===== src/rtl/scan_mux_n_if.sv =====
// scan_mux_n_if: digit data in, segment/anode pins out.
// master = digit encoder side, slave = scanner.
interface scan_mux_n_if #(
  parameter int NUM_DIGITS = 4
);
  logic [7*NUM_DIGITS-1:0] digit_seg;
  logic [NUM_DIGITS-1:0]   digit_dp;
  logic [NUM_DIGITS-1:0]   digit_en;
  logic [3:0]              brightness;
  logic [7:0]              seg;
  logic [NUM_DIGITS-1:0]   an;
  logic                    frame_tick;

  modport master (
    output digit_seg, digit_dp, digit_en, brightness,
    input  seg, an, frame_tick
  );

  modport slave (
    input  digit_seg, digit_dp, digit_en, brightness,
    output seg, an, frame_tick
  );
endinterface


===== src/rtl/scan_mux_n.sv =====
// scan_mux_n: N-digit 7-seg scanner, PWM brightness, frame snapshots.
// Option: SCAN_GHOST_GUARD_EN blanks the first cycle of every digit slot.
module scan_mux_n #(
  parameter int NUM_DIGITS = 4,
  parameter int PRESCALE   = 1000,
  parameter int PRE_W      = 16
) (
  input logic         clk,
  input logic         reset,
  scan_mux_n_if.slave bus
);
  localparam int IDX_W =
    (NUM_DIGITS > 1) ? $clog2(NUM_DIGITS) : 1;
  localparam logic [PRE_W-1:0] PRE_LAST =
    PRE_W'(PRESCALE - 1);
  localparam logic [IDX_W-1:0] IDX_LAST =
    IDX_W'(NUM_DIGITS - 1);
  localparam int SW = 7 * NUM_DIGITS;

  logic [PRE_W-1:0]      pre_q, pre_d;
  logic [3:0]            sub_q, sub_d;
  logic [IDX_W-1:0]      idx_q, idx_d;
  logic [SW-1:0]         sh_seg_q, sh_seg_d;
  logic [NUM_DIGITS-1:0] sh_dp_q, sh_dp_d;
  logic [NUM_DIGITS-1:0] sh_en_q, sh_en_d;
  logic [3:0]            sh_bri_q, sh_bri_d;
  logic                  load_pend_q, load_pend_d;
  logic [NUM_DIGITS-1:0] an_q, an_d;
  logic [7:0]            seg_q, seg_d;
  logic                  ft_q, ft_d;

  logic                  pre_wrap;
  logic                  sub_wrap;
  logic                  idx_last;
  logic                  fe;
  logic                  load;
  logic                  cur_en;
  logic                  cur_dp;
  logic [6:0]            cur_seg;
  logic                  lit;

  // Prescaler, sub-slot and digit index advance.
  always_comb begin
    pre_wrap = (pre_q == PRE_LAST);
    sub_wrap = (sub_q == 4'hF);
    idx_last = (idx_q == IDX_LAST);
    fe       = pre_wrap && sub_wrap && idx_last;
    pre_d    = pre_wrap ? '0 : pre_q + PRE_W'(1);
    sub_d    = sub_q;
    if (pre_wrap) sub_d = sub_q + 4'd1;
    idx_d    = idx_q;
    if (pre_wrap && sub_wrap) begin
      idx_d = idx_last ? '0 : idx_q + IDX_W'(1);
    end
  end

  // Shadow capture at frame end or on the first edge after reset.
  always_comb begin
    load        = fe || load_pend_q;
    sh_seg_d    = sh_seg_q;
    sh_dp_d     = sh_dp_q;
    sh_en_d     = sh_en_q;
    sh_bri_d    = sh_bri_q;
    load_pend_d = 1'b0;
    if (load) begin
      sh_seg_d = bus.digit_seg;
      sh_dp_d  = bus.digit_dp;
      sh_en_d  = bus.digit_en;
      sh_bri_d = bus.brightness;
    end
  end

  // Select the active digit's shadow data and decide if it lights.
  always_comb begin
    cur_en  = 1'b0;
    cur_dp  = 1'b0;
    cur_seg = '1;
    for (int i = 0; i < NUM_DIGITS; i++) begin
      if (idx_q == IDX_W'(i)) begin
        cur_en  = sh_en_q[i];
        cur_dp  = sh_dp_q[i];
        cur_seg = sh_seg_q[7*i +: 7];
      end
    end
    lit = cur_en && (sub_q <= sh_bri_q);
`ifdef SCAN_GHOST_GUARD_EN
    if (pre_q == '0 && sub_q == 4'd0) lit = 1'b0;
`endif
  end

  // Next pin state: one anode low while lit, else all dark.
  always_comb begin
    an_d  = '1;
    seg_d = 8'hFF;
    ft_d  = fe;
    if (lit) begin
      for (int i = 0; i < NUM_DIGITS; i++) begin
        an_d[i] = (idx_q != IDX_W'(i));
      end
      seg_d = {~cur_dp, cur_seg};
    end
  end

  // State and output registers; reset aborts any scan in progress.
  always_ff @(posedge clk) begin
    if (reset) begin
      pre_q       <= '0;
      sub_q       <= '0;
      idx_q       <= '0;
      sh_seg_q    <= '1;
      sh_dp_q     <= '0;
      sh_en_q     <= '0;
      sh_bri_q    <= '0;
      load_pend_q <= 1'b1;
      an_q        <= '1;
      seg_q       <= 8'hFF;
      ft_q        <= 1'b0;
    end else begin
      pre_q       <= pre_d;
      sub_q       <= sub_d;
      idx_q       <= idx_d;
      sh_seg_q    <= sh_seg_d;
      sh_dp_q     <= sh_dp_d;
      sh_en_q     <= sh_en_d;
      sh_bri_q    <= sh_bri_d;
      load_pend_q <= load_pend_d;
      an_q        <= an_d;
      seg_q       <= seg_d;
      ft_q        <= ft_d;
    end
  end

  assign bus.an         = an_q;
  assign bus.seg        = seg_q;
  assign bus.frame_tick = ft_q;

endmodule


===== src/flat_wrapper.sv =====
// flat-port wrapper written by rule: the top's interface ports become plain ports
module scan_mux_n_flat 
#(
  parameter int NUM_DIGITS = 4,
  parameter int PRESCALE   = 1000,
  parameter int PRE_W      = 16
)
  (clk, reset, bus_digit_seg, bus_digit_dp, bus_digit_en, bus_brightness, bus_seg, bus_an, bus_frame_tick);
  scan_mux_n_if #(.NUM_DIGITS(NUM_DIGITS)) bus_i ();
  input logic clk;
  input logic reset;
  input wire logic [$bits(bus_i.digit_seg)-1:0] bus_digit_seg;
  input wire logic [$bits(bus_i.digit_dp)-1:0] bus_digit_dp;
  input wire logic [$bits(bus_i.digit_en)-1:0] bus_digit_en;
  input wire logic [$bits(bus_i.brightness)-1:0] bus_brightness;
  output wire logic [$bits(bus_i.seg)-1:0] bus_seg;
  output wire logic [$bits(bus_i.an)-1:0] bus_an;
  output wire logic [$bits(bus_i.frame_tick)-1:0] bus_frame_tick;
  assign bus_i.digit_seg = bus_digit_seg;
  assign bus_i.digit_dp = bus_digit_dp;
  assign bus_i.digit_en = bus_digit_en;
  assign bus_i.brightness = bus_brightness;
  assign bus_seg = bus_i.seg;
  assign bus_an = bus_i.an;
  assign bus_frame_tick = bus_i.frame_tick;
  scan_mux_n #(.NUM_DIGITS(NUM_DIGITS), .PRESCALE(PRESCALE), .PRE_W(PRE_W)) u_core (.clk(clk), .reset(reset), .bus(bus_i));
endmodule

===== config.mk =====
export PLATFORM = ihp-sg13g2
export DESIGN_NAME = scan_mux_n_flat
export DESIGN_NICKNAME = d
export VERILOG_FILES = /design/src/rtl/scan_mux_n_if.sv /design/src/rtl/scan_mux_n.sv /design/src/flat_wrapper.sv
export SDC_FILE = /design/constraint.sdc
export NUM_CORES = 1
export LEC_CHECK = 0
export ABC_AREA = 1
export CAP_MARGIN = 20
export CELL_PAD_IN_SITES_DETAIL_PLACEMENT = 1
export CELL_PAD_IN_SITES_GLOBAL_PLACEMENT = 2
export CORE_UTILIZATION = 38
export DETAILED_ROUTE_END_ITERATION = 10
export DONT_BUFFER_PORTS = 1
export PLACE_DENSITY = 0.74
export SYNTH_ARGS = -nofsm -noshare
export SYNTH_HDL_FRONTEND = slang
export SYNTH_SLANG_ARGS = --single-unit

===== constraint.sdc =====
create_clock -name clk -period 1.3 [get_ports clk]
set_input_delay 0 -clock clk [delete_from_list [all_inputs] [get_ports clk]]
set_output_delay 0 -clock clk [all_outputs]
set_load 0.005 [all_outputs]

===== ihp-sg13g2_excerpts/config.mk =====
# From ihp-sg13g2/config.mk (excerpt)
# A value set with ?= is a default, which the design's own settings replace.
export DONT_USE_CELLS += \
sg13g2_lgcp_1 \
sg13g2_sighold \
sg13g2_slgcp_1 \
sg13g2_dfrbp_2
export MIN_ROUTING_LAYER    ?= Metal2
export MAX_ROUTING_LAYER    ?= Metal5

===== ihp-sg13g2_excerpts/tech.lef =====
# From ihp-sg13g2/lef/sg13g2_tech.lef (excerpt)
LAYER Metal1
  TYPE ROUTING ;
  DIRECTION HORIZONTAL ;
  PITCH 0.42 ;
  WIDTH 0.16 ;
END Metal1
LAYER Metal2
  TYPE ROUTING ;
  DIRECTION VERTICAL ;
  PITCH 0.48 ;
  WIDTH 0.20 ;
END Metal2
LAYER Metal3
  TYPE ROUTING ;
  DIRECTION HORIZONTAL ;
  PITCH 0.42 ;
  WIDTH 0.20 ;
END Metal3
LAYER Metal4
  TYPE ROUTING ;
  DIRECTION VERTICAL ;
  PITCH 0.48 ;
  WIDTH 0.20 ;
END Metal4
LAYER Metal5
  TYPE ROUTING ;
  DIRECTION HORIZONTAL ;
  PITCH 0.42 ;
  WIDTH 0.20 ;
END Metal5
# From ihp-sg13g2/lef/sg13g2_stdcell.lef (excerpt)
SITE CoreSite
  CLASS CORE ;
  SIZE 0.48 BY 3.78 ;
END CoreSite

===== ihp-sg13g2_excerpts/setRC.tcl =====
# From ihp-sg13g2/setRC.tcl (excerpt)
# Resistance in kohm and capacitance in pF, per um of wire. Final timing uses extracted values instead.
set_layer_rc -layer Metal2 -resistance 2.53519E-03 -capacitance 1.69121E-04
set_layer_rc -layer Metal3 -resistance 1.54329E-03 -capacitance 1.82832E-04
set_layer_rc -layer Metal4 -resistance 6.31424E-04 -capacitance 1.66454E-04
set_layer_rc -layer Metal5 -resistance 6.84051E-04 -capacitance 8.57431E-05
set_wire_rc -signal -resistance 2.07259E-03 -capacitance 1.73072E-04
set_wire_rc -clock -resistance 2.48603E-03 -capacitance 1.44812E-04

===== ihp-sg13g2_excerpts/cells.lib =====
/* Excerpt of the cell library that the flow read, with its values unchanged. Cells: for some kinds
   of gate, the type with the most total area after synthesis (run 1). Some cells of the worst setup
   path after layout (run 1) are included. Delay tables are given for some arcs of that path, cut to
   the rows and columns near its slews and loads. Other cells, attributes and tables are omitted. */
/* ihp-sg13g2/lib/sg13g2_stdcell_typ_1p20V_25C.lib */
library (sg13g2_stdcell_typ_1p20V_25C) {
  delay_model : table_lookup;
  capacitive_load_unit (1,pf);
  leakage_power_unit : "1pW";
  time_unit : "1ns";
  voltage_unit : "1V";
  input_threshold_pct_fall : 50;
  input_threshold_pct_rise : 50;
  nom_temperature : 25;
  nom_voltage : 1.2;
  output_threshold_pct_fall : 50;
  output_threshold_pct_rise : 50;
  slew_lower_threshold_pct_fall : 20;
  slew_lower_threshold_pct_rise : 20;
  slew_upper_threshold_pct_fall : 80;
  slew_upper_threshold_pct_rise : 80;
  operating_conditions (sg13g2_stdcell_typ_1p20V_25C) {
    process : 1;
    temperature : 25;
    voltage : 1.2;
  }
  lu_table_template (TIMING_DELAY_7x7ds1) {
    variable_1 : input_net_transition;
    variable_2 : total_output_net_capacitance;
  }
  cell (sg13g2_buf_4) {
    area : 14.5152;
    pin (X) {
      direction : "output";
      function : "A";
      timing () {
        related_pin : "A";
        timing_sense : positive_unate;
        timing_type : combinational;
        cell_fall (TIMING_DELAY_7x7ds1) {
          index_1 ("0.0186, 0.0966");
          index_2 ("0.001, 0.0936, 0.156");
          values ( \
            "0.0624446, 0.126646, 0.162059", \
            "0.0998451, 0.165055, 0.200625" \
          );
        }
      }
    }
    pin (A) {
      direction : "input";
      capacitance : 0.00370215;
    }
  }
  cell (sg13g2_dfrbpq_1) {
    area : 48.9888;
    cell_leakage_power : 510.516;
    pin (Q) {
      direction : "output";
      function : "IQ";
      timing () {
        related_pin : "CLK";
        timing_sense : non_unate;
        timing_type : rising_edge;
        cell_rise (TIMING_DELAY_7x7ds1) {
          index_1 ("0.0186, 0.0966");
          index_2 ("0.001, 0.0234, 0.039");
          values ( \
            "0.156312, 0.221556, 0.264872", \
            "0.193883, 0.259702, 0.303134" \
          );
        }
      }
    }
    pin (CLK) {
      direction : "input";
      capacitance : 0.00276968;
    }
    pin (D) {
      direction : "input";
      capacitance : 0.00141962;
    }
    pin (RESET_B) {
      direction : "input";
      capacitance : 0.00508666;
    }
    ff (IQ,IQN) {
      clear : "RESET_B'";
      clocked_on : "CLK";
      next_state : "D";
    }
  }
  cell (sg13g2_nand2_1) {
    area : 7.2576;
    pin (Y) {
      direction : "output";
      function : "!(A*B)";
      timing () {
        related_pin : "A";
        timing_sense : negative_unate;
        timing_type : combinational;
        cell_rise (TIMING_DELAY_7x7ds1) {
          index_1 ("0.0966, 0.174");
          index_2 ("0.001, 0.0234");
          values ( \
            "0.0437056, 0.129513", \
            "0.0541793, 0.163308" \
          );
        }
      }
    }
    pin (A) {
      direction : "input";
      capacitance : 0.00288593;
    }
    pin (B) {
      direction : "input";
      capacitance : 0.00297812;
    }
  }
  cell (sg13g2_nand4_1) {
    area : 10.8864;
    pin (Y) {
      direction : "output";
      function : "!(A*B*C*D)";
      timing () {
        related_pin : "C";
        timing_sense : negative_unate;
        timing_type : combinational;
        cell_fall (TIMING_DELAY_7x7ds1) {
          index_1 ("0.0186, 0.0966, 0.174");
          index_2 ("0.001, 0.0234");
          values ( \
            "0.0791897, 0.257114", \
            "0.10484, 0.287102", \
            "0.122763, 0.31317" \
          );
        }
      }
    }
    pin (A) {
      direction : "input";
      capacitance : 0.00287103;
    }
    pin (B) {
      direction : "input";
      capacitance : 0.00301034;
    }
    pin (C) {
      direction : "input";
      capacitance : 0.00302907;
    }
    pin (D) {
      direction : "input";
      capacitance : 0.00299934;
    }
  }
  cell (sg13g2_nor2_1) {
    area : 7.2576;
    cell_leakage_power : 82.9235;
    pin (Y) {
      direction : "output";
      function : "!(A+B)";
    }
    pin (A) {
      direction : "input";
      capacitance : 0.00304068;
    }
    pin (B) {
      direction : "input";
      capacitance : 0.00291906;
    }
  }
  cell (sg13g2_nor2b_2) {
    area : 12.7008;
    pin (Y) {
      direction : "output";
      function : "!(A+!B_N)";
      timing () {
        related_pin : "B_N";
        timing_sense : positive_unate;
        timing_type : combinational;
        cell_rise (TIMING_DELAY_7x7ds1) {
          index_1 ("0.0186, 0.0966");
          index_2 ("0.001, 0.0468");
          values ( \
            "0.0785573, 0.213982", \
            "0.116584, 0.252127" \
          );
        }
      }
    }
    pin (A) {
      direction : "input";
      capacitance : 0.00567165;
    }
    pin (B_N) {
      direction : "input";
      capacitance : 0.00268047;
    }
  }
  cell (sg13g2_nor3_2) {
    area : 16.3296;
    pin (Y) {
      direction : "output";
      function : "!(A+B+C)";
      timing () {
        related_pin : "C";
        timing_sense : negative_unate;
        timing_type : combinational;
        cell_rise (TIMING_DELAY_7x7ds1) {
          index_1 ("0.0186, 0.0966, 0.174");
          index_2 ("0.001, 0.0468");
          values ( \
            "0.0462979, 0.253526", \
            "0.0695274, 0.282839", \
            "0.0837911, 0.313448" \
          );
        }
      }
    }
    pin (A) {
      direction : "input";
      capacitance : 0.00575969;
    }
    pin (B) {
      direction : "input";
      capacitance : 0.0057518;
    }
    pin (C) {
      direction : "input";
      capacitance : 0.00557185;
    }
  }
  cell (sg13g2_o21ai_1) {
    area : 9.072;
    cell_leakage_power : 126.64;
    pin (Y) {
      direction : "output";
      function : "!((A1+A2)*B1)";
    }
    pin (A1) {
      direction : "input";
      capacitance : 0.00337155;
    }
    pin (A2) {
      direction : "input";
      capacitance : 0.0033406;
    }
    pin (B1) {
      direction : "input";
      capacitance : 0.00320963;
    }
  }
}

; ---- Use of the excerpt's cells after synthesis (run 1)
[synth_cell_usage]
columns = lib_cell, n, area_um2
row1 = dfrbpq_1, 76, 3723.1
row2 = nor2_1, 56, 406.4
row3 = o21ai_1, 39, 353.8
row4 = nand2_1, 43, 312.1
row5 = buf_4, 5, 72.6
row6 = nor3_2, 2, 32.7
row7 = nand4_1, 2, 21.8
row8 = nor2b_2, 1, 12.7
row9 = types not in the excerpt (18), 164, 1309.7
row10 = all cells, 388, 6244.9

; ---- Slew, load and delay along the final worst setup path (run 1)
; Extracted parasitics: loads include the wires, and delays are computed at the effective capacitance, not at the whole load.
[layout_path_start]
path_type = reg2reg
launch_clk_at_ns = 0.3288
[layout_path_arcs]
columns = lib_cell, arc, edges, wire_delay_in_ns, in_slew_ns, fanout, output_load_pF, cell_delay_ns, out_arrival_ns
row1 = dfrbpq_1, CLK->Q, rise->rise, 0.0000, 0.0326, 2, 0.0111, 0.1924, 0.5212
row2 = nand3_1, C->Y, rise->fall, 0.0002, 0.0542, 1, 0.0061, 0.1004, 0.6217
row3 = buf_4, A->X, fall->fall, 0.0001, 0.0743, 4, 0.0218, 0.1036, 0.7254
row4 = nor3_2, C->Y, fall->rise, 0.0002, 0.0321, 3, 0.0114, 0.0978, 0.8235
row5 = nand4_1, C->Y, rise->fall, 0.0001, 0.1056, 3, 0.0122, 0.1987, 1.0223
row6 = nor3_2, C->Y, fall->rise, 0.0001, 0.1663, 4, 0.0162, 0.1581, 1.1805
row7 = nand3_1, A->Y, rise->fall, 0.0002, 0.1484, 2, 0.0077, 0.1283, 1.3090
row8 = nand2_1, A->Y, fall->rise, 0.0001, 0.1027, 1, 0.0048, 0.0594, 1.3684
row9 = nor2b_2, B_N->Y, rise->rise, 0.0000, 0.0451, 1, 0.0032, 0.0981, 1.4666
[layout_path_end]
arrival_time_ns = 1.4666
required_ns = 1.5117
slack_ns = 0.0451

==> results.json, run 1 <==
{
  "finalHoldViolations": 63,
  "cts_tree": "built",
  "numPortBuffers": 0,
  "grt.metal2_usage_pct": 16.29,
  "vias_per_cell": 5.072,
  "finalCritPeriodShare_pct": 96.53,
  "clk_pin_slew_ps": 30,
  "grt_pass1_vias": 3074,
  "p_leak_uw": 0.4824,
  "die_height_um": 163.2,
  "final_area_um2": 8285,
  "yosysSeqAreaShare_pct": 59.62,
  "instances_no_fill": 544,
  "max_freq_mhz": 796.9,
  "clk_path_buf_depth": 2,
  "die_area_um2": 26630,
  "holdWs_ps": -295.4,
  "syn_area_um2": 6245,
  "rows": 33,
  "grt_pass1_wl_mm": 19.51,
  "htreeDepth": 4,
  "setup_viol": 0,
  "nets": 584,
  "drv_cap": 0,
  "n_antenna_cell": 0,
  "drv_fanout": 1,
  "use_metal4_pct": 0.06894,
  "use_metal3_pct": 10.77,
  "cts-root-buf": "buf_4",
  "max_stage_delay_ps": 200,
  "hp-class": "input pin to register",
  "clock-sinks": 76,
  "io_pins": 55,
  "cp.required_ps": 1510,
  "outcome": "complete, but fails checks",
  "grt_max_degree": 50,
  "start_util_pct": 39.21,
  "crit_fanout": 4,
  "wire_per_inst_um": 22.68,
  "wirelength_mm": 12.34,
  "clock_skew_ps": 6.098,
  "cts_hold_buf": 29,
  "numPlacedInstances": 481,
  "peakVddDrop_uv": 11250,
  "antenna_found_initial": 0,
  "setup_tns_ps": 0,
  "tap_cells": 0,
  "violations": "negative hold slack, max-fanout violations",
  "max-slew-margin-rel_pct": 91.64,
  "yosys_warnings": 1,
  "fin_util_pct": 52.02,
  "ant_nets": 0,
  "core_area_um2": 15930,
  "layout_commonest_cell": "tiehi",
  "slowest_stage": "nand4_1",
  "worstSetupStartpointType": "register",
  "multi_input_area_um2": 2235,
  "die_x_um": 163.2,
  "gp_congestion": 0.4766,
  "grt_use_total_pct": 6.635,
  "ys_types": 26,
  "final_cell_mix": "tiehi (76), dfrbpq_1 (69), inv_1 (59)",
  "crit_family": "simple AND/OR/NAND/NOR gates",
  "synthToLayoutAreaGrowth_pct": 32.66,
  "cts_made_buffers": 17,
  "grt_overflow": 0,
  "vias": 2759,
  "worst_pin_slew_ps": 209.5,
  "drv_slew": 0,
  "hpwl_mm": 8.868,
  "ys_ff_latch": 76,
  "regArea_um2": 3736,
  "drtPass1Iterations": 5,
  "period_minus_slack_ps": 1255,
  "avgSynthCellArea_um2": 16.10,
  "powerDensity_nw_per_um2": 606.7,
  "grt_setup_unrepaired": "yes",
  "clk_latency_ps": 330,
  "arrival_ps": 1470,
  "fillers": 1061,
  "path_buf_inv": 1,
  "postSynthCellCount": 388,
  "crit_chain": "nand3_1 -> buf_4 -> nor3_2 -> nand4_1 -> nor3_2 -> nand3_1 -> nand2_1 -> nor2b_2",
  "initialDrtViolationCount": 103,
  "dpl-instance-area_um2": 6944,
  "crit_type": "register to register",
  "busiest_layer": "Metal2",
  "drcViolationCount": 0,
  "cp-end-kind": "register",
  "drive_above_1_share_pct": 17.65
}
## where the power goes
group	internal [uW]	switching, uW
Combinational	136	130
Sequential	3150	39.4
Clock	936	636
## path summary, 6_finish.rpt
path	to	startpoint	slack, ps	depth (start not counted)
hold / removal	u_core.load_pend_q	reset	-300	0
setup / recovery	u_core.pre_q[15]	u_core.pre_q[2]	50	8
hold reg to reg	u_core.bus.frame_tick	u_core.sub_q[3]	290	2
setup reg to reg	u_core.pre_q[15]	u_core.pre_q[2]	50	8
## cell families after synthesis
| kind of cell | count (synthesis) | synth area share (%) |
|---|---|---|
| buf+inv | 75 | 8.048 |
| flops | 76 | 59.62 |
| compound gates | 86 | 12.87 |
| simple gates | 150 | 19.35 |
| other cells | 1 | 0.1162 |
## cell usage after synthesis (all sizes together)
master / number / area, um^2
nand4: 2 / 21.77
o21ai: 39 / 353.8
tiehi: 1 / 7.258
nor2b: 3 / 30.84
nand3: 10 / 90.72
nand2: 44 / 323.0
nor2: 57 / 417.3
nor4: 1 / 10.89
inv: 58 / 317.5
buf: 17 / 185.1
a221oi: 1 / 14.52
nand2b: 1 / 9.072
and2: 1 / 9.072
a22oi: 7 / 75.94
nor3: 31 / 295.7
dfrbpq: 76 / 3723
a21oi: 39 / 359.3
## worst reg2reg max path, stage delays in order, from the launching register on
cell and delay [ps]:
dfrbpq_1 190, nand3_1 100, buf_4 100, nor3_2 100
nand4_1 200, nor3_2 160, nand3_1 130, nand2_1 60
nor2b_2 100
## per-layer routing
layer   routed length [um]  up-vias  share of wire (%)
Metal5                   0        -                  0
Metal2                6793     1184                 55
Metal3                5375       21                 44
Metal4                 167        0                1.4
Metal1                   -     1554                  -
## sequential cells by signal (all words and copies together) (netlist names), 2 cells and up
name	count
u_core.bus.an	4
u_core.bus.seg	8
u_core.idx_q	2
u_core.pre_q	16
u_core.sh_bri_q	4
u_core.sh_dp_q	4
u_core.sh_en_q	4
u_core.sh_seg_q	28
u_core.sub_q	4
## timing repair
| action | 4_1_cts | 5_1_grt |
|---|---|---|
| pin swaps | 0 | 11 |
| gates resized for setup | 4 | 66 |
| setup buffers | 0 | 13 |
| endpoints found under the setup margin | 6 | 61 |
| cloned | 0 | 0 |
| hold endpoints to repair | 54 | 52 |
## area by class of cell
type,count,area share (%)
clock inverters,4,0.2628
flip-flops and latches,76,45.09
repair buffers,77,12.35
tie cells,76,6.658
clock buffers,17,4.731
multi-input cells,236,26.98
inverters,58,3.920
## stage by stage
stage	setup WS, ps	power, uW
after global routing	-105.3	5221
after global placement	9.765	3375
after detailed placement	-30.75	3381
final	45.12	5026
after CTS	1.262	5030
after floorplan	140.5	3331
No activity file was read; power rests on OpenSTA's default activity.
==> run 2, diff against run 1 <==
--- a/config.mk
+++ b/config.mk
@@ -9,10 +9,10 @@
 export CAP_MARGIN = 20
 export CELL_PAD_IN_SITES_DETAIL_PLACEMENT = 1
 export CELL_PAD_IN_SITES_GLOBAL_PLACEMENT = 2
-export CORE_UTILIZATION = 38
+export CORE_UTILIZATION = 40
 export DETAILED_ROUTE_END_ITERATION = 10
 export DONT_BUFFER_PORTS = 1
-export PLACE_DENSITY = 0.74
+export PLACE_DENSITY = 0.77
 export SYNTH_ARGS = -nofsm -noshare
 export SYNTH_HDL_FRONTEND = slang
 export SYNTH_SLANG_ARGS = --single-unit
==> results.json, run 2 (synthesis results as in run 1) <==
{
  "antenna_found_initial": 0,
  "clk_path_buf_depth": 2,
  "comb_power_share_pct": 5.8,
  "vias_per_cell": 5.039,
  "numPortBuffers": 0,
  "cp.required_ps": 1510,
  "initialDrtViolationCount": 113,
  "grt_setup_unrepaired": "yes",
  "htreeDepth": 4,
  "r2r_slack_ps": -30,
  "start_util_pct": 41.53,
  "vias": 2822,
  "grt_max_degree": 50,
  "dr_wl_metal3_mm": 5.308,
  "setup_viol": 2,
  "arrival_ps": 1550,
  "grt_overflow": 0,
  "gp_congestion": 0.4836,
  "seqPwrFrac_pct": 63.4,
  "die_height_um": 160.0,
  "largest-register": "u_core.sh_seg_q",
  "clock-sinks": 76,
  "cts_tree": "built",
  "p_sw_share_pct": 15.71,
  "finalHoldViolations": 0,
  "hold_path_depth": 3,
  "worstSetupStartpointType": "register",
  "violations": "max-fanout violations, negative setup slack",
  "drtPass1Iterations": 4,
  "wire_per_inst_um": 21.73,
  "crit_type": "register to register",
  "drv_fanout": 2,
  "r2r_cells": 9,
  "largest_register_ff_count": 28,
  "die_x_um": 160.0,
  "hold_path.startpoint": "bus_digit_seg[27]",
  "outcome": "complete, but fails checks",
  "p_switching_uw": 789.5,
  "grt_use_total_pct": 6.477,
  "synthToLayoutAreaGrowth_pct": 35.42,
  "path_buf_inv": 2,
  "drive_above_1_share_pct": 15.71,
  "hold_end": "u_core.sh_seg_q[27]",
  "final_cell_mix": "tiehi (76), dfrbpq_1 (66), inv_1 (57)",
  "cp-end-kind": "register",
  "hp-class": "input pin to register",
  "layout_commonest_cell": "tiehi",
  "drv_cap": 0,
  "period_minus_slack_ps": 1335,
  "powerDensity_nw_per_um2": 594.3,
  "drcViolationCount": 0,
  "ant_nets": 0,
  "internal_power_uw": 4236,
  "max_stage_delay_ps": 200,
  "wirelength_metal2_mm": 6.800,
  "core_area_um2": 15040,
  "clk_pin_slew_ps": 30,
  "crit_chain": "nand3_1 -> buf_2 -> nor3_2 -> nand4_1 -> nor3_2 -> buf_1 -> and2_1 -> nor2_2 -> nor2_2",
  "drv_slew": 0,
  "max_freq_mhz": 749.1,
  "max-slew-margin-rel_pct": 92.37,
  "crit_family": "simple AND/OR/NAND/NOR gates",
  "fillers": 992,
  "cts-root-buf": "buf_4",
  "tap_cells": 0,
  "metal4_length_um": 60,
  "setup_tns_ps": -48.76,
  "peakVddDrop_uv": 34660,
  "p_leak_uw": 0.4144,
  "wirelength_mm": 12.17,
  "timing.final.ws_setup_ps": -34.92,
  "fin_util_pct": 56.24,
  "grt_pass1_vias": 3069,
  "nets": 600,
  "clock_skew_ps": 2.293,
  "n_antenna_cell": 0,
  "rows": 32,
  "finalCritPeriodShare_pct": 102.7,
  "hpwl_mm": 8.751,
  "clkPwrFrac_pct": 30.7,
  "cts_made_buffers": 17,
  "timing.rr.start": "u_core.pre_q[2]",
  "die_area_um2": 25580,
  "crit_fanout": 4,
  "clk_latency_ps": 330,
  "slowest_stage": "nand4_1",
  "power_uw": 5026,
  "r2r-end": "u_core.pre_q[14]",
  "io_pins": 55,
  "worst_pin_slew_ps": 191.2,
  "grt_pass1_wl_mm": 18.89
}
[run 2: power groups by stage]
stage | Combinational [uW] | Clock [uW] | Sequential (uW)
5_1_grt | 327 | 1690 | 3190
2_1_floorplan | 134 | 0 | 3200
6_report | 293 | 1540 | 3190
3_3_place_gp | 164 | 0 | 3210
3_5_place_dp | 168 | 0 | 3210
4_1_cts | 222 | 1590 | 3180
[run 2: per-stage QoR]
stage | hold WS [ps] | cells | setup WS (ps) | cell area [um^2]
6_report | 150.8 | 560 | -34.92 | 8457
5_1_grt | 126.6 | 560 | -146.7 | 8457
4_1_cts | -285.3 | 530 | -8.291 | 7842
3_5_place_dp | 61.62 | 479 | -9.849 | 6940
3_3_place_gp | 59.93 | 479 | 43.58 | 6940
2_1_floorplan | 32.23 | 463 | 140.5 | 6789
[run 2: layer usage]
| metal | track usage, % | vias to the layer above | part of all wire (%) |
|---|---|---|---|
| Metal3 | 10.52 | 18 | 44 |
| Metal5 | 0 | - | 0 |
| Metal2 | 16.02 | 1224 | 56 |
| Metal1 | - | 1580 | - |
| Metal4 | 0 | 0 | 0.49 |
[run 2: cell type report]
cell class	instances	area, um^2	area share [%]
Timing Repair Buffer	93	1254	14.83
Inverter	58	324.8	3.840
Sequential cell	76	3741	44.24
Clock buffer	17	391.9	4.634
Tie cell	76	551.6	6.522
Multi-Input combinational cell	236	2172	25.68
Clock inverter	4	21.77	0.2575
[run 2: how the worst max path moves through the flow]
stage                         start               endpoint  slack, ps  depth (start not counted)
floorplan           u_core.pre_q[7]    u_core.sh_seg_q[10]        140                         10
global placement    u_core.pre_q[7]  u_core.bus.frame_tick         40                         11
detailed placement  u_core.pre_q[0]  u_core.bus.frame_tick        -10                          9
CTS                 u_core.pre_q[0]       u_core.pre_q[15]         -8                          8
global route        u_core.pre_q[2]       u_core.pre_q[15]       -150                          8
finish              u_core.pre_q[2]       u_core.pre_q[14]        -30                          9
[run 2: repair_timing]
action,CTS,global route
endpoints found under the setup margin,1,59
resized for setup,1,56
hold endpoints to repair,61,63
hold buffers,29,14
setup buffers,1,16
gates cloned,0,0
pin swaps,1,6
[run 2: worst min-delay path, delay by kind of cell]
kind	cells	cell delay (ps)
AO/OA/AOI/OAI	1	50
buffers and inverters	2	390
==> run 3, diff against run 2 <==
--- a/config.mk
+++ b/config.mk
@@ -9,10 +9,12 @@
 export CAP_MARGIN = 20
 export CELL_PAD_IN_SITES_DETAIL_PLACEMENT = 1
 export CELL_PAD_IN_SITES_GLOBAL_PLACEMENT = 2
+export CORE_MARGIN = 22
 export CORE_UTILIZATION = 40
 export DETAILED_ROUTE_END_ITERATION = 10
 export DONT_BUFFER_PORTS = 1
 export PLACE_DENSITY = 0.77
+export RECOVER_POWER = 50
 export SYNTH_ARGS = -nofsm -noshare
 export SYNTH_HDL_FRONTEND = slang
 export SYNTH_SLANG_ARGS = --single-unit
==> results.json, run 3 (synthesis results as in run 1) <==
{
  "holdWs_ps": -288.8,
  "htreeDepth": 4,
  "clock-sinks": 76,
  "die_x_um": 169.0,
  "finalCritPeriodShare_pct": 102.7,
  "hp-class": "input pin to register",
  "slowest_stage": "dfrbpq_2",
  "io_pins": 55,
  "p_leak_uw": 0.4297,
  "fillers": 1021,
  "cts_made_buffers": 17,
  "layout_commonest_cell": "tiehi",
  "violations": "negative hold slack, max-fanout violations, negative setup slack",
  "path_buf_inv": 3,
  "regArea_um2": 3738,
  "n_antenna_cell": 0,
  "crit_chain": "nand3_1 -> buf_2 -> nor3_2 -> nand4_1 -> buf_2 -> nor3_2 -> buf_1 -> and2_1 -> nor2_1 -> nor2_1",
  "period_minus_slack_ps": 1335,
  "die_area_um2": 28540,
  "vias_per_cell": 5.033,
  "cts_tree": "built",
  "nets": 588,
  "clkPwrFrac_pct": 31.2,
  "numPortBuffers": 0,
  "wirelength_mm": 12.45,
  "gp_congestion": 0.4926,
  "drive_above_1_share_pct": 14.23,
  "p_switching_uw": 774.7,
  "drtPass1Iterations": 4,
  "max_freq_mhz": 748.9,
  "numPlacedInstances": 486,
  "clk_latency_ps": 340,
  "grt_max_degree": 50,
  "cts-root-buf": "buf_4",
  "multi_input_area_um2": 2165,
  "rows": 32,
  "worstSetupStartpointType": "register",
  "arrival_ps": 1550,
  "max_stage_delay_ps": 190,
  "drv_cap": 0,
  "worst_pin_slew_ps": 192.9,
  "drv_fanout": 1,
  "clock_skew_ps": 4.254,
  "p_sw_share_pct": 15.56,
  "seqPwrFrac_pct": 64.0,
  "largest-register": "u_core.sh_seg_q",
  "core_area_um2": 15100,
  "fin_util_pct": 53.97,
  "largest_register_ff_count": 28,
  "synthToLayoutAreaGrowth_pct": 30.45,
  "ant_nets": 0,
  "internal_power_uw": 4203,
  "clk_pin_slew_ps": 30,
  "cp-end-kind": "register",
  "wire_per_inst_um": 22.72,
  "instances_no_fill": 548,
  "initialDrtViolationCount": 60,
  "clk_path_buf_depth": 2,
  "timing.final.ws_setup_ps": -35.35,
  "antenna_found_initial": 0,
  "grt_use_total_pct": 6.059,
  "grt_setup_unrepaired": "yes",
  "crit_family": "simple AND/OR/NAND/NOR gates",
  "drcViolationCount": 0,
  "dpl_worst_slack_ps": -15.56,
  "powerDensity_nw_per_um2": 611.0,
  "tap_cells": 0,
  "cp.required_ps": 1510,
  "die_height_um": 169.0,
  "peakVddDrop_uv": 9568,
  "crit_fanout": 4,
  "max-slew-margin-rel_pct": 92.31,
  "vias": 2758,
  "start_util_pct": 41.37,
  "grt_pass1_wl_mm": 19.20,
  "crit_type": "register to register",
  "comb_power_share_pct": 4.8,
  "drv_slew": 0,
  "outcome": "complete, but fails checks",
  "hpwl_mm": 9.171,
  "grt_overflow": 0,
  "final_cell_mix": "tiehi (76), dfrbpq_1 (68), inv_1 (58)",
  "grt_pass1_vias": 3030,
  "setup_viol": 14,
  "finalHoldViolations": 51
}
==> run 3: cell count changes in the layout (fill, tap and decap cells not counted), sizes merged <==
cell         change
dlygate4sd3     -13
buf              +1
==> run 3: repair_timing <==
| action | in CTS | in global routing |
|---|---|---|
| gates cloned | 0 | 0 |
| resized for setup | 3 | 51 |
| setup buffers | 0 | 12 |
| pin swaps | 0 | 10 |
| endpoints found under the hold margin | 61 | 51 |
| hold buffers | 28 | 1 |
| setup endpoints to repair | 9 | 55 |
==> run 3: final cells by class <==
cell class,count,share of cell area [%]
clock buffer,17,4.811
clock inverter,4,0.2673
inverter,58,3.964
multi-input combinational,236,26.57
sequential,76,45.88
tie,76,6.771
timing repair buffer,81,11.74
==> run 3: power by group through the flow <==
stage | Combinational [uW] | Sequential [uW] | Clock, uW
floorplan | 134 | 3200 | 0
global placement | 165 | 3210 | 0
detailed placement | 170 | 3210 | 0
CTS | 223 | 3180 | 1590
global route | 273 | 3190 | 1670
finish | 240 | 3190 | 1550
==> run 3: final timing paths <==
path / start / endpoint / slack, ps / cells past startpoint
worst max register to register: u_core.pre_q[0] / u_core.pre_q[14] / -40 / 10
worst min-delay path: reset / u_core.load_pend_q / -290 / 0
worst max-delay path: u_core.pre_q[0] / u_core.pre_q[14] / -40 / 10
worst min register to register: u_core.sub_q[3] / u_core.bus.frame_tick / 290 / 2
==> run 3: per-layer routing <==
metal	up-vias	GRT usage [%]	routed length, um
Metal1	1562	-	-
Metal2	1184	15.10	6919
Metal3	12	9.761	5480
Metal4	0	0	53
Metal5	-	0	0
==> run 3: worst register-to-register path, stage by stage (launching register included) <==
cell and delay [ps]:
dfrbpq_2 190, nand3_1 110, buf_2 110, nor3_2 140, nand4_1 130, buf_2 110, nor3_2 140, buf_1 100
and2_1 90, nor2_1 40, nor2_1 60
==> run 3: per-stage QoR <==
stage	instance area (um^2)	setup TNS [ps]	total power (uW)
floorplan	6789	0	3331
global placement	6969	0	3373
detailed placement	6969	-39.57	3380
CTS	7845	-7.540	4995
global route	8147	-3912	5137
finish	8147	-163.6	4978
